$ cat config.mk
export PLATFORM = ihp-sg13g2
export DESIGN_NAME = cascade_counter_flat
export DESIGN_NICKNAME = d
export VERILOG_FILES = /design/src/rtl/cascade_counter_if.sv /design/src/rtl/cascade_counter.sv /design/src/flat_wrapper.sv
export SDC_FILE = /design/constraint.sdc
export NUM_CORES = 1
export LEC_CHECK = 0
export ABC_AREA = 1
export BUFFER_PORTS_ARGS = -buffer_cell sg13g2_buf_2
export CAP_MARGIN = 20
export CORE_MARGIN = 22
export CORE_UTILIZATION = 59
export DETAILED_ROUTE_END_ITERATION = 12
export PLACE_DENSITY = 0.88
export SYNTH_ARGS = -nofsm -noshare
export SYNTH_HDL_FRONTEND = slang
export SYNTH_SLANG_ARGS = --single-unit
$ cat constraint.sdc
create_clock -name clk -period 3.4 [get_ports clk]
set_clock_uncertainty 0.2 [all_clocks]
set_input_delay 0.68 -clock clk [delete_from_list [all_inputs] [get_ports clk]]
set_output_delay 0.68 -clock clk [all_outputs]
set_load 0.02 [all_outputs]
$ cat src/rtl/cascade_counter_if.sv
// Control and status bundle for cascade_counter.
// master drives the controls and observes the counter; slave is the counter.
interface cascade_counter_if #(
  parameter int WIDTH  = 8,
  parameter int STAGES = 2
);
  logic                      cen;
  logic                      clr;
  logic                      load;
  logic [STAGES*WIDTH-1:0]   load_val;
  logic [STAGES*WIDTH-1:0]   max_val;
  logic                      dir;
  logic [1:0]                mode;
  logic [STAGES*WIDTH-1:0]   count;
  logic [STAGES-1:0]         tc;
  logic                      done;
  logic                      sat;

  modport master (
    output cen, clr, load, load_val, max_val, dir, mode,
    input  count, tc, done, sat
  );

  modport slave (
    input  cen, clr, load, load_val, max_val, dir, mode,
    output count, tc, done, sat
  );
endinterface

$ cat src/rtl/cascade_counter.sv
// Multi-stage chained counter with runtime terminal values, up/down
// direction, synchronous clear/load and wrap/saturate/one-shot modes.
// Stage 0 is least significant; stage k steps only when every lower
// stage is terminal on the same edge (single-cycle ripple).
module cascade_counter #(
  parameter int WIDTH  = 8,
  parameter int STAGES = 2
) (
  input logic             clk,
  input logic             rst,
  cascade_counter_if.slave bus
);

  localparam logic [1:0] MODE_SAT  = 2'b01;
  localparam logic [1:0] MODE_SHOT = 2'b10;

  logic [STAGES-1:0][WIDTH-1:0] cnt_q, cnt_d;
  logic [STAGES-1:0]            tc_q, tc_d;
  logic                         done_q, done_d;
  logic                         sat_q, sat_d;

  logic [STAGES-1:0]            term;
  logic [STAGES-1:0]            adv;
  logic                         cen_eff;
  logic                         chain_term;
  logic                         hold_sat;
  logic                         hold_shot;

  // A finished one-shot ignores cen until it is cleared or reloaded.
  assign cen_eff    = bus.cen & ~done_q;
  assign chain_term = &term;
  assign hold_sat   = cen_eff & chain_term & (bus.mode == MODE_SAT);
  assign hold_shot  = cen_eff & chain_term & (bus.mode == MODE_SHOT);

  // Per-stage terminal detect and the advance ripple from stage 0 upward.
  always_comb begin
    logic ripple;
    term   = '0;
    adv    = '0;
    ripple = cen_eff;
    for (int k = 0; k < STAGES; k++) begin
      if (bus.dir)
        term[k] = (cnt_q[k] == '0);
      else
        term[k] = (cnt_q[k] >= bus.max_val[k*WIDTH +: WIDTH]);
      adv[k] = ripple;
      ripple = ripple & term[k];
    end
  end

  // Next count, rollover pulses and hold flags; clr beats load beats cen.
  always_comb begin
    cnt_d  = cnt_q;
    tc_d   = '0;
    done_d = done_q;
    sat_d  = sat_q;
    if (bus.clr) begin
      cnt_d  = '0;
      done_d = 1'b0;
      sat_d  = 1'b0;
    end else if (bus.load) begin
      cnt_d  = bus.load_val;
      done_d = 1'b0;
      sat_d  = 1'b0;
    end else if (hold_sat) begin
      sat_d = 1'b1;
    end else if (hold_shot) begin
      done_d = 1'b1;
    end else begin
      // Saturation is released once counting can make progress again.
      if (cen_eff && !chain_term)
        sat_d = 1'b0;
      for (int k = 0; k < STAGES; k++) begin
        if (adv[k]) begin
          if (term[k]) begin
            cnt_d[k] = bus.dir ? bus.max_val[k*WIDTH +: WIDTH] : '0;
            tc_d[k]  = 1'b1;
          end else if (bus.dir) begin
            cnt_d[k] = cnt_q[k] - WIDTH'(1);
          end else begin
            cnt_d[k] = cnt_q[k] + WIDTH'(1);
          end
        end
      end
    end
  end

  // State registers with asynchronous clear.
  always_ff @(posedge clk or posedge rst) begin
    if (rst) begin
      cnt_q  <= '0;
      tc_q   <= '0;
      done_q <= 1'b0;
      sat_q  <= 1'b0;
    end else begin
      cnt_q  <= cnt_d;
      tc_q   <= tc_d;
      done_q <= done_d;
      sat_q  <= sat_d;
    end
  end

  assign bus.count = cnt_q;
  assign bus.tc    = tc_q;
  assign bus.done  = done_q;
  assign bus.sat   = sat_q;

endmodule

$ cat src/flat_wrapper.sv
// flat-port wrapper written by rule: the top's interface ports become plain ports
module cascade_counter_flat 
#(
  parameter int WIDTH  = 8,
  parameter int STAGES = 2
)
  (clk, rst, bus_cen, bus_clr, bus_load, bus_load_val, bus_max_val, bus_dir, bus_mode, bus_count, bus_tc, bus_done, bus_sat);
  cascade_counter_if #(.WIDTH(WIDTH), .STAGES(STAGES)) bus_i ();
  input logic clk;
  input logic rst;
  input wire logic [$bits(bus_i.cen)-1:0] bus_cen;
  input wire logic [$bits(bus_i.clr)-1:0] bus_clr;
  input wire logic [$bits(bus_i.load)-1:0] bus_load;
  input wire logic [$bits(bus_i.load_val)-1:0] bus_load_val;
  input wire logic [$bits(bus_i.max_val)-1:0] bus_max_val;
  input wire logic [$bits(bus_i.dir)-1:0] bus_dir;
  input wire logic [$bits(bus_i.mode)-1:0] bus_mode;
  output wire logic [$bits(bus_i.count)-1:0] bus_count;
  output wire logic [$bits(bus_i.tc)-1:0] bus_tc;
  output wire logic [$bits(bus_i.done)-1:0] bus_done;
  output wire logic [$bits(bus_i.sat)-1:0] bus_sat;
  assign bus_i.cen = bus_cen;
  assign bus_i.clr = bus_clr;
  assign bus_i.load = bus_load;
  assign bus_i.load_val = bus_load_val;
  assign bus_i.max_val = bus_max_val;
  assign bus_i.dir = bus_dir;
  assign bus_i.mode = bus_mode;
  assign bus_count = bus_i.count;
  assign bus_tc = bus_i.tc;
  assign bus_done = bus_i.done;
  assign bus_sat = bus_i.sat;
  cascade_counter #(.WIDTH(WIDTH), .STAGES(STAGES)) u_core (.clk(clk), .rst(rst), .bus(bus_i));
endmodule
# After elaboration in Yosys (flattened, before gate mapping)
# Index checks and enable logic that the tools add are counted.
dict set report totals {
  register_bits 20
  in_bits 40
  output_inout_bits 20
  word_cells 66
}
dict set report op_classes {
  n_addsub 4
  order_cmp 2
  eq_ne 5
  muxes 31
  n_bitwise 6
  reduce_logical 13
}
# cell count
set op_table {}
lappend op_table {{two-way mux 16 bit} 4}
lappend op_table {{two-way mux 8 bit} 8}
lappend op_table {{adder 8 x 1 -> 8 bit, second input constant} 2}
lappend op_table {{>= comparator 8 bit} 2}
lappend op_table {{zero test 8 bit} 2}
lappend op_table {{subtractor 8 x 1 -> 8 bit, second input constant} 2}
lappend op_table {{two-way mux 1 bit} 15}
lappend op_table {{nonzero test 3 bit} 3}
lappend op_table {{two-way mux 2 bit} 4}
lappend op_table {{inequality test 3 bit, second input constant} 2}
lappend op_table {{AND reduction 2 bit} 3}
lappend op_table {{AND reduction 3 bit} 2}
lappend op_table {{AND 1 bit} 5}
lappend op_table {{inequality test 4 x 3 -> 1 bit, second input constant} 1}
lappend op_table {{nonzero test 4 bit} 1}
lappend op_table {{== test 2 x 1 -> 1 bit, second input constant} 1}
lappend op_table {{== test 2 bit, second input constant} 1}
lappend op_table {{logical AND 1 bit} 1}
lappend op_table {{zero test 1 bit} 1}
lappend op_table {{inverter 1 bit} 1}

# Logic depth before layout (Yosys ltp)
# Gate-level depths: netlist of the first run.
dict set report logic_depth {
  depth_word 10
  depth_mapped 18
}

# Worst setup path after synthesis of the first run
# Ideal clock, no wire load.
dict set report synth_path {
  path_type {input-to-reg}
  startpoint {input port bus_dir}
  endpoint {register u_core.cnt_q (netlist bit u_core.bus.count[7])}
  setup_time_ps 127
  arrival_ps 1738
  t_required_ps 3073
  path_slack_ps 1335
  path_stages 11
  path_cell_list {inv_2 -> nor2_1 -> nand4_1 -> nor2_2 -> a21oi_2 -> nor2_1 -> a21oi_1 -> nand2_1 -> nand2_2 -> buf_4 -> o21ai_1}
}
dict set report synth_via {
  elab_chain_cells 7
}
# element line_no
set synth_lines {}
lappend synth_lines {{from (decl)} flat_wrapper.sv:16} ;# input wire logic [$bits(bus_i.dir)-1:0] bus_dir;
lappend synth_lines {{two-way mux 8 bit (tied with other cells)} cascade_counter.sv:78} ;# end else if (bus.dir) begin
lappend synth_lines {{two-way mux 8 bit} cascade_counter.sv:75} ;# if (term[k]) begin
lappend synth_lines {{two-way mux 8 bit} cascade_counter.sv:74} ;# if (adv[k]) begin
lappend synth_lines {{two-way mux 16 bit} cascade_counter.sv:67} ;# end else if (hold_shot) begin
lappend synth_lines {{two-way mux 16 bit} cascade_counter.sv:65} ;# end else if (hold_sat) begin
lappend synth_lines {{two-way mux 16 bit} cascade_counter.sv:61} ;# end else if (bus.load) begin
lappend synth_lines {{two-way mux 16 bit} cascade_counter.sv:57} ;# if (bus.clr) begin
lappend synth_lines {{to (signal assigned)} cascade_counter.sv:96} ;# cnt_q <= cnt_d;
lappend synth_lines {{to (decl)} cascade_counter.sv:17} ;# logic [STAGES-1:0][WIDTH-1:0] cnt_q, cnt_d;
# Parallel ways exist; a longest one is shown, timed or not. The select of a mux whose other input is x is not followed.
# A chain may end at the register's enable or synchronous reset.

# Worst setup path in the final report of the first run
dict set report layout_path {
  startpoint {input port bus_max_val[1]}
  endpoint {register u_core.cnt_q (netlist bit u_core.bus.count[3])}
}
dict set report layout_via {
  elab_chain_cells 8
}
# element line_no
set layout_lines {}
lappend layout_lines {{from (decl)} flat_wrapper.sv:15} ;# input wire logic [$bits(bus_i.max_val)-1:0] bus_max_val;
lappend layout_lines {{>= comparator 8 bit (*)} cascade_counter.sv:45} ;# term[k] = (cnt_q[k] >= bus.max_val[k*WIDTH +: WIDTH]);
lappend layout_lines {{two-way mux 1 bit (*)} cascade_counter.sv:42} ;# if (bus.dir)
lappend layout_lines {{two-way mux 8 bit} cascade_counter.sv:75}
lappend layout_lines {{two-way mux 8 bit} cascade_counter.sv:74}
lappend layout_lines {{two-way mux 16 bit} cascade_counter.sv:67}
lappend layout_lines {{two-way mux 16 bit} cascade_counter.sv:65}
lappend layout_lines {{two-way mux 16 bit} cascade_counter.sv:61}
lappend layout_lines {{two-way mux 16 bit} cascade_counter.sv:57}
# Every way passes the cells marked *; elsewhere a longest branch is shown, timed or not. The select of a mux whose other input is x is not followed.

==> out/metrics.yaml, run 1 <==
outcome:
  outcome: "finished clean"
worst_setup_path:
  critPathLaunchType: "input pin"
  startpoint: "bus_max_val[1]"
  path_class: "in2reg"
  cpLargestDelayFamily: "simple AND/OR/NAND/NOR gates"
  cp_slowest_cell: "buf_1"
  max_stage_delay_ns: 0.18
  reg2reg_from: "u_core.bus.count[1]$_DFFE_PP0P_"
  cp_num_buf_inv: 3
  end_kind: "flip-flop"
  critPathRequiredTime_ns: 3.26
  reg2regPathDepth: 19
  reg2reg_to: "u_core.bus.count[3]$_DFFE_PP0P_"
  crit_top_cell: "nand2_1"
  r2r_slack_ns: 1.31
  path_cells: "buf_2, nand2_1, nand2_1, nand2_1, nand2_1, nand2_1, nand2_1, nand2_1, nand2_1, nand2_1, a21oi_1, nor2_1, a21oi_1, nand2_1, nand2_2, buf_1, buf_1, nor2_1, a21oi_1"
  cp_max_fo: 8
  crit_arrival_ns: 2.18
finish:
  drive_gt1_share_pct: 20.32
  area_growth_pct: 19.29
  layout.cells.non_filler: 374
  fill_cells: 319
  n_antenna_cell: 0
  num-nets-final: 416
drt:
  wl_metal4_microns: 567
  wl_per_cell_microns: 22.89
  dr.pass1.iters: 4
  antenna_left: 0
  vias_per_cell: 6.003
  vias: 2245
  wl_metal3_mm: 3.574
  drc: 0
  metal2_length_mm: 4.407
  drt_iter0_drc: 205
  route.final.wire_length_mm: 8.561
die:
  io_pins: 60
  dieArea_sq_um: 14470
  core_area_sq_um: 5734
  rows: 20
  taps: 0
  start_util_pct: 59.87
  die_h_microns: 120.3
  die_w_microns: 120.3
synth:
  synth_top_area_cell: "dfrbpq_1"
  synthFlopType: "dfrbpq_1"
  syn_nets: 341
  synth.area.top_cells: "dfrbpq_1, nand2_1, a21oi_1, o21ai_1, nor2_1"
  avgSynthCellArea_sq_um: 11.40
  synthesis.area_sq_um: 3433
  synth-seq-area-share_pct: 28.55
  ys_warn_count: 1
  syn_inst: 301
  synth_cell_types: 26
  ys_seq_elements: 20
  yosysMostFrequentCell: "nand2_1"
  yosys.area.top_type_share_pct: 28.55
  synthTopCellsByCount: "nand2_1, inv_1, nor2_1"
global_route:
  antenna_found_initial: 0
  grt_pass1_vias: 2160
  grt_usage_pct: 8.276
  grt_pass1_wl_mm: 13.35
  grt_max_degree: 9
  grt.overflow.total: 0
sta:
  fmax_mhz: 431.2
  fin_tns_setup_ns: 0
  fanout_violations: 0
  max-slew-margin-rel_pct: 86.40
  finalCriticalPeriod_ns: 2.319
  drv_slew: 0
  holdWs_ns: 0.09920
  hold_viol_final: 0
  rsz0062_at_grt: "no"
  tightest_slew_ns: 0.3410
  final-setup-viol-count: 0
  fin_crit_sh_pct: 68.22
power:
  power_leakage_uw: 0.1194
  p_per_area_nw_per_um2: 184.6
  ir_worst_vdd_mv: 2.355
cts:
  hold_buffers: 0
  cts.sinks: 20
  tritoncts: "built"
  clkTransAtPathRegs_ns: 0.04
  cts-root-buf: "buf_4"
  cts_resized: 0
  insertion_delay_ns: 0.19
  post-cts-setup-buffers: 0
  clockBufferDepth: 2
  cts_buffers: 5
  htreeDepth: 2
place:
  dp.cells: 369
  gp_congestion: 0.5165
  dp_hpwl_mm: 7.043
  port_buffers: 59
min_path:
  hold_path_depth: 2
  min_to: "u_core.bus.sat$_DFFE_PP0P_"
  hold_start: "u_core.bus.sat$_DFFE_PP0P_"
  worst_hold_path_type: "reg2reg"
flow_run:
  cap_violations: 0
==> logic make-up (layout without fill, tap and decap cells) <==
family	count (synthesis)	count (layout)	share of synthesized area [%]
compound gates	74	74	21.13
flops	20	20	28.55
buf+inv	46	119	8.405
xor+xnor	21	21	8.881
simple gates	140	140	33.04
==> cell type report <==
type	instances	area, sq um	share of cell area, %
Clock buffer	5	72.58	1.772
Sequential cell	20	979.8	23.93
Timing Repair Buffer	77	665.9	16.26
Inverter	37	212.3	5.184
Multi-Input combinational cell	235	2165	52.86
==> worst reg2reg max path, stage delays in order, from the launching register on <==
cell	delay [ns]
dfrbpq_1	0.24
inv_1	0.09
nand2_1	0.06
nand2_1	0.05
nand2_1	0.06
nand2_1	0.04
nand2_1	0.05
nand2_1	0.04
nand2_1	0.05
nand2_1	0.04
nand2_1	0.08
a21oi_1	0.16
nor2_1	0.11
a21oi_1	0.11
nand2_1	0.08
nand2_2	0.06
buf_1	0.13
buf_1	0.18
nor2_1	0.07
a21oi_1	0.07
==> how the worst max path moves through the flow <==
stage | end | slack [ns] | cells after the start
after floorplan | u_core.bus.count[7]$_DFFE_PP0P_ | 1.33 | 11
after global placement | u_core.bus.count[1]$_DFFE_PP0P_ | 1.04 | 13
after detailed placement | u_core.bus.count[6]$_DFFE_PP0P_ | 0.92 | 13
after CTS | u_core.bus.count[3]$_DFFE_PP0P_ | 1.11 | 19
after global routing | u_core.bus.count[6]$_DFFE_PP0P_ | 0.95 | 13
final | u_core.bus.count[3]$_DFFE_PP0P_ | 1.08 | 19
==> where the power goes <==
part	internal, uW	switching [uW]
Sequential	353	28.3
Combinational	108	159
Clock	54.1	53.4
Total	515	241
==> placed cells by master, fill, tap and decap left out, drive strengths merged, types with 3 or more instances in the layout <==
master	n
buf	82
nor2b	4
xor2	10
nand3	20
o21ai	26
nand4	4
a22oi	15
a21oi	29
nor3	3
a221oi	4
nand2	67
xnor2	11
nor2	30
inv	37
dfrbpq	20
nand2b	9
==> state kept, by name, indices dropped and copies added (netlist names) <==
register          flops
u_core.bus.tc         2
u_core.bus.count     16
u_core.bus.done       1
u_core.bus.sat        1
==> metal layers <==
metal	track usage (%)	share of wire [%]
Metal4	0	6.6
Metal3	12.18	42
Metal2	22.26	51
Metal5	0	0.14
==> metrics by stage <==
stage | util [%] | worst slack, ns | total power, uW | instance area, sq um
2_1_floorplan | - | 1.335 | 560.6 | 3433
3_3_place_gp | 70.16 | 1.038 | 641.1 | 4023
3_5_place_dp | 70.16 | 0.9201 | 648.3 | 4023
4_1_cts | 71.42 | 1.110 | 757.0 | 4095
5_1_grt | 71.42 | 0.9525 | 801.3 | 4095
6_report | 71.42 | 1.081 | 756.0 | 4095
Note: power is estimated with default switching activity, not from simulation.
==> run 2, diff against run 1 <==
Settings changed: ABC_AREA 1 to 0, CORE_UTILIZATION 59 to 55, PLACE_DENSITY 0.88 to 0.82.
Clock period 3.4 ns to 2.35 ns, I/O delays scaled along.
==> out/metrics.yaml, run 2 <==
finish:
  multiInputGateArea_sq_um: 2306  # was 2165 sq um
  regArea_sq_um: 979.8  # unchanged
  fill_cells: 333  # was 319
  layout_common_cells: "buf_2, nand2_1, buf_1"  # was nand2_1, buf_2, inv_1
  num-nets-final: 381  # was 416
  final_core_util_pct: 69.27  # was 71.42%
  largest_register_ffs: 16  # unchanged
  n_antenna_cell: 0  # unchanged
  drive_gt1_share_pct: 21.53  # was 20.32%
  area_growth_pct: 18.69  # was 19.29%
  layout_commonest_cell: "buf_2"  # was nand2_1
die:
  core_area_sq_um: 5988  # was 5734 sq um
  rows: 20  # unchanged
  die_w_microns: 123.7  # was 120.3 microns
  start_util_pct: 58.36  # was 59.87%
  io_pins: 60  # unchanged
  die_h_microns: 123.7  # was 120.3 microns
  taps: 0  # unchanged
  dieArea_sq_um: 15300  # was 14470 sq um
power:
  p_per_area_nw_per_um2: 234.9  # was 184.6 nW/um^2
  p_seq_share_pct: 52.9  # was 50.5%
  power_leakage_uw: 0.1316  # was 0.1194 uW
  p_clk_share_pct: 16.1  # was 14.2%
  combPwrFrac_pct: 31.0  # was 35.3%
  power.internal_uw: 709.4  # was 515.1 uW
  swShare_pct: 27.18  # was 31.85%
  switchingPower_uw: 264.8  # was 240.8 uW
  ir_worst_vdd_mv: 2.212  # was 2.355 mV
  finalPower_uw: 974.3  # was 756.0 uW
global_route:
  grt_max_degree: 9  # unchanged
  grt_usage_pct: 7.298  # was 8.276%
  grt_pass1_vias: 2069  # was 2160
  grt_pass1_wl_mm: 12.83  # was 13.35 mm
  antenna_found_initial: 0  # unchanged
  grt.overflow.total: 0  # unchanged
sta:
  finalCriticalPeriod_ns: 2.033
  hold_viol_final: 0  # unchanged
  tightest_slew_ns: 0.3780  # was 0.3410 ns
  fmax_mhz: 492.0
  fin_crit_sh_pct: 86.49
  max-slew-margin-rel_pct: 84.92  # was 86.40%
  drv_slew: 0  # unchanged
  fanout_violations: 0  # unchanged
  fin_tns_setup_ns: 0  # unchanged
  final-setup-viol-count: 0  # unchanged
  layout_setup_ws_ns: 0.3175  # was 1.081 ns
  rsz0062_at_grt: "no"  # unchanged
worst_setup_path:
  critPathRequiredTime_ns: 2.22  # was 3.26 ns
  cp_max_fo: 8  # unchanged
  critPathLaunchType: "input pin"  # unchanged
  crit_arrival_ns: 1.90  # was 2.18 ns
  path_class: "in2reg"  # unchanged
  end_kind: "flip-flop"  # unchanged
synth:
  synth_mux_area_share_pct: 5.400  # was 0%
  synth-xor-area-share_pct: 6.646  # was 8.881%
  syn_nets: 304  # was 341
  synth_comb_area_leader: "simple AND/OR/NAND/NOR gates"  # unchanged
  synthFlopType: "dfrbpq_1"  # unchanged
  avgSynthCellArea_sq_um: 13.24  # was 11.40 sq um
  yosysMostFrequentCell: "nand2_1"  # unchanged
  synth-compound-area-share_pct: 15.99  # was 21.13%
  synth-seq-area-share_pct: 28.04  # was 28.55%
  yosys.area.top_type_share_pct: 28.04  # was 28.55%
  ys_warn_count: 1  # unchanged
  synth-simple-area-share_pct: 37.96  # was 33.04%
  syn_inst: 264  # was 301
  ys_seq_elements: 20  # unchanged
  synthesis.area_sq_um: 3495  # was 3433 sq um
  synthTopCellsByCount: "nand2_1, dfrbpq_1, o21ai_1"  # was nand2_1, inv_1, nor2_1
  synth_cell_types: 32  # was 26
  synth_top_area_cell: "dfrbpq_1"  # unchanged
  synth.area.top_cells: "dfrbpq_1, nand2_1, xnor2_1, o21ai_1, a221oi_1"  # was dfrbpq_1, nand2_1, a21oi_1, o21ai_1, nor2_1
flow_run:
  cap_violations: 0  # unchanged
drt:
  dr.pass1.iters: 4  # unchanged
  metal2_length_mm: 4.491  # was 4.407 mm
  drt_iter0_drc: 109  # was 205
  route.final.wire_length_mm: 8.275  # was 8.561 mm
  highest_layer: "Metal4"  # was Metal5
  vias_per_cell: 6.094  # was 6.003
  antenna_left: 0  # unchanged
  wl_metal3_mm: 3.633  # was 3.574 mm
  wl_metal4_microns: 149  # was 567 microns
  vias: 2066  # was 2245
  wl_per_cell_microns: 24.41  # was 22.89 microns
  drc: 0  # unchanged
cts:
  clockBufferDepth: 2  # unchanged
  clkTransAtPathRegs_ns: 0.04  # about the same
  htreeDepth: 2  # unchanged
  cts_buffers: 5  # unchanged
  hold_buffers: 0  # unchanged
  cts_resized: 0  # unchanged
  cts.sinks: 20  # unchanged
  cts-root-buf: "buf_4"  # unchanged
  insertion_delay_ns: 0.19  # about the same
  post-cts-setup-buffers: 0  # unchanged
  tritoncts: "built"  # unchanged
place:
  dp_hpwl_mm: 6.933  # was 7.043 mm
  gp_congestion: 0.5351  # was 0.5165
  port_buffers: 59  # unchanged
  dp_worst_setup_slack_ns: 0.1565  # was 0.9201 ns
outcome:
  outcome: "finished clean"  # unchanged
min_path:
  worst_hold_path_type: "reg2reg"  # unchanged
run 2: final timing paths:
check	start	to	slack, ns	cells after the start
min in group asynchronous	rst	u_core.bus.count[11]$_DFFE_PP0P_	0.46	2
setup / recovery	bus_max_val[14]	u_core.bus.count[0]$_DFFE_PP0P_	0.32	9
setup reg to reg	u_core.bus.count[4]$_DFFE_PP0P_	u_core.bus.count[11]$_DFFE_PP0P_	0.44	9
hold reg to reg	u_core.bus.sat$_DFFE_PP0P_	u_core.bus.sat$_DFFE_PP0P_	0.14	2
max in group asynchronous	rst	u_core.bus.sat$_DFFE_PP0P_	1.22	3
hold / removal	u_core.bus.sat$_DFFE_PP0P_	u_core.bus.sat$_DFFE_PP0P_	0.14	2
run 2: area by class of cell:
| cell class | count | share of cell area [%] |
|---|---|---|
| Inverter | 16 | 2.100 |
| Clock buffer | 5 | 1.750 |
| Timing Repair Buffer | 82 | 16.93 |
| Multi-Input combinational cell | 216 | 55.60 |
| Sequential cell | 20 | 23.62 |
run 2: power by group through the flow:
stage	Clock, uW	Combinational, uW	Sequential [uW]
finish	157	302	515
global route	175	326	518
CTS	160	299	515
detailed placement	0	296	520
global placement	0	290	520
floorplan	0	198	531
run 2: cell families after synthesis:
group | Yosys count
simple gates | 140
compound gates | 50
buf+inv | 28
flops | 20
xor+xnor | 16
mux | 10
run 2: metal layers:
layer   up-vias  global-route usage [%]
Metal1     1096                       -
Metal2      935                   18.79
Metal3       35                   11.33
Metal4        0                       0
Metal5        -                       0
run 2: critical path: stages:
cell      delay [ns]
buf_2           0.06
inv_1           0.03
a221oi_1        0.25
and2_1          0.16
a221oi_1        0.10
nand3b_1        0.31
buf_1           0.22
a221oi_1        0.20
nand3b_1        0.10
run 2: stage by stage:
step	cells	instance area, sq um	hold WS [ns]
2_1_floorplan	264	3495	0.1693
3_3_place_gp	334	4075	0.1201
3_5_place_dp	334	4075	0.1324
4_1_cts	339	4148	0.1431
5_1_grt	339	4148	0.1852
6_report	339	4148	0.1389
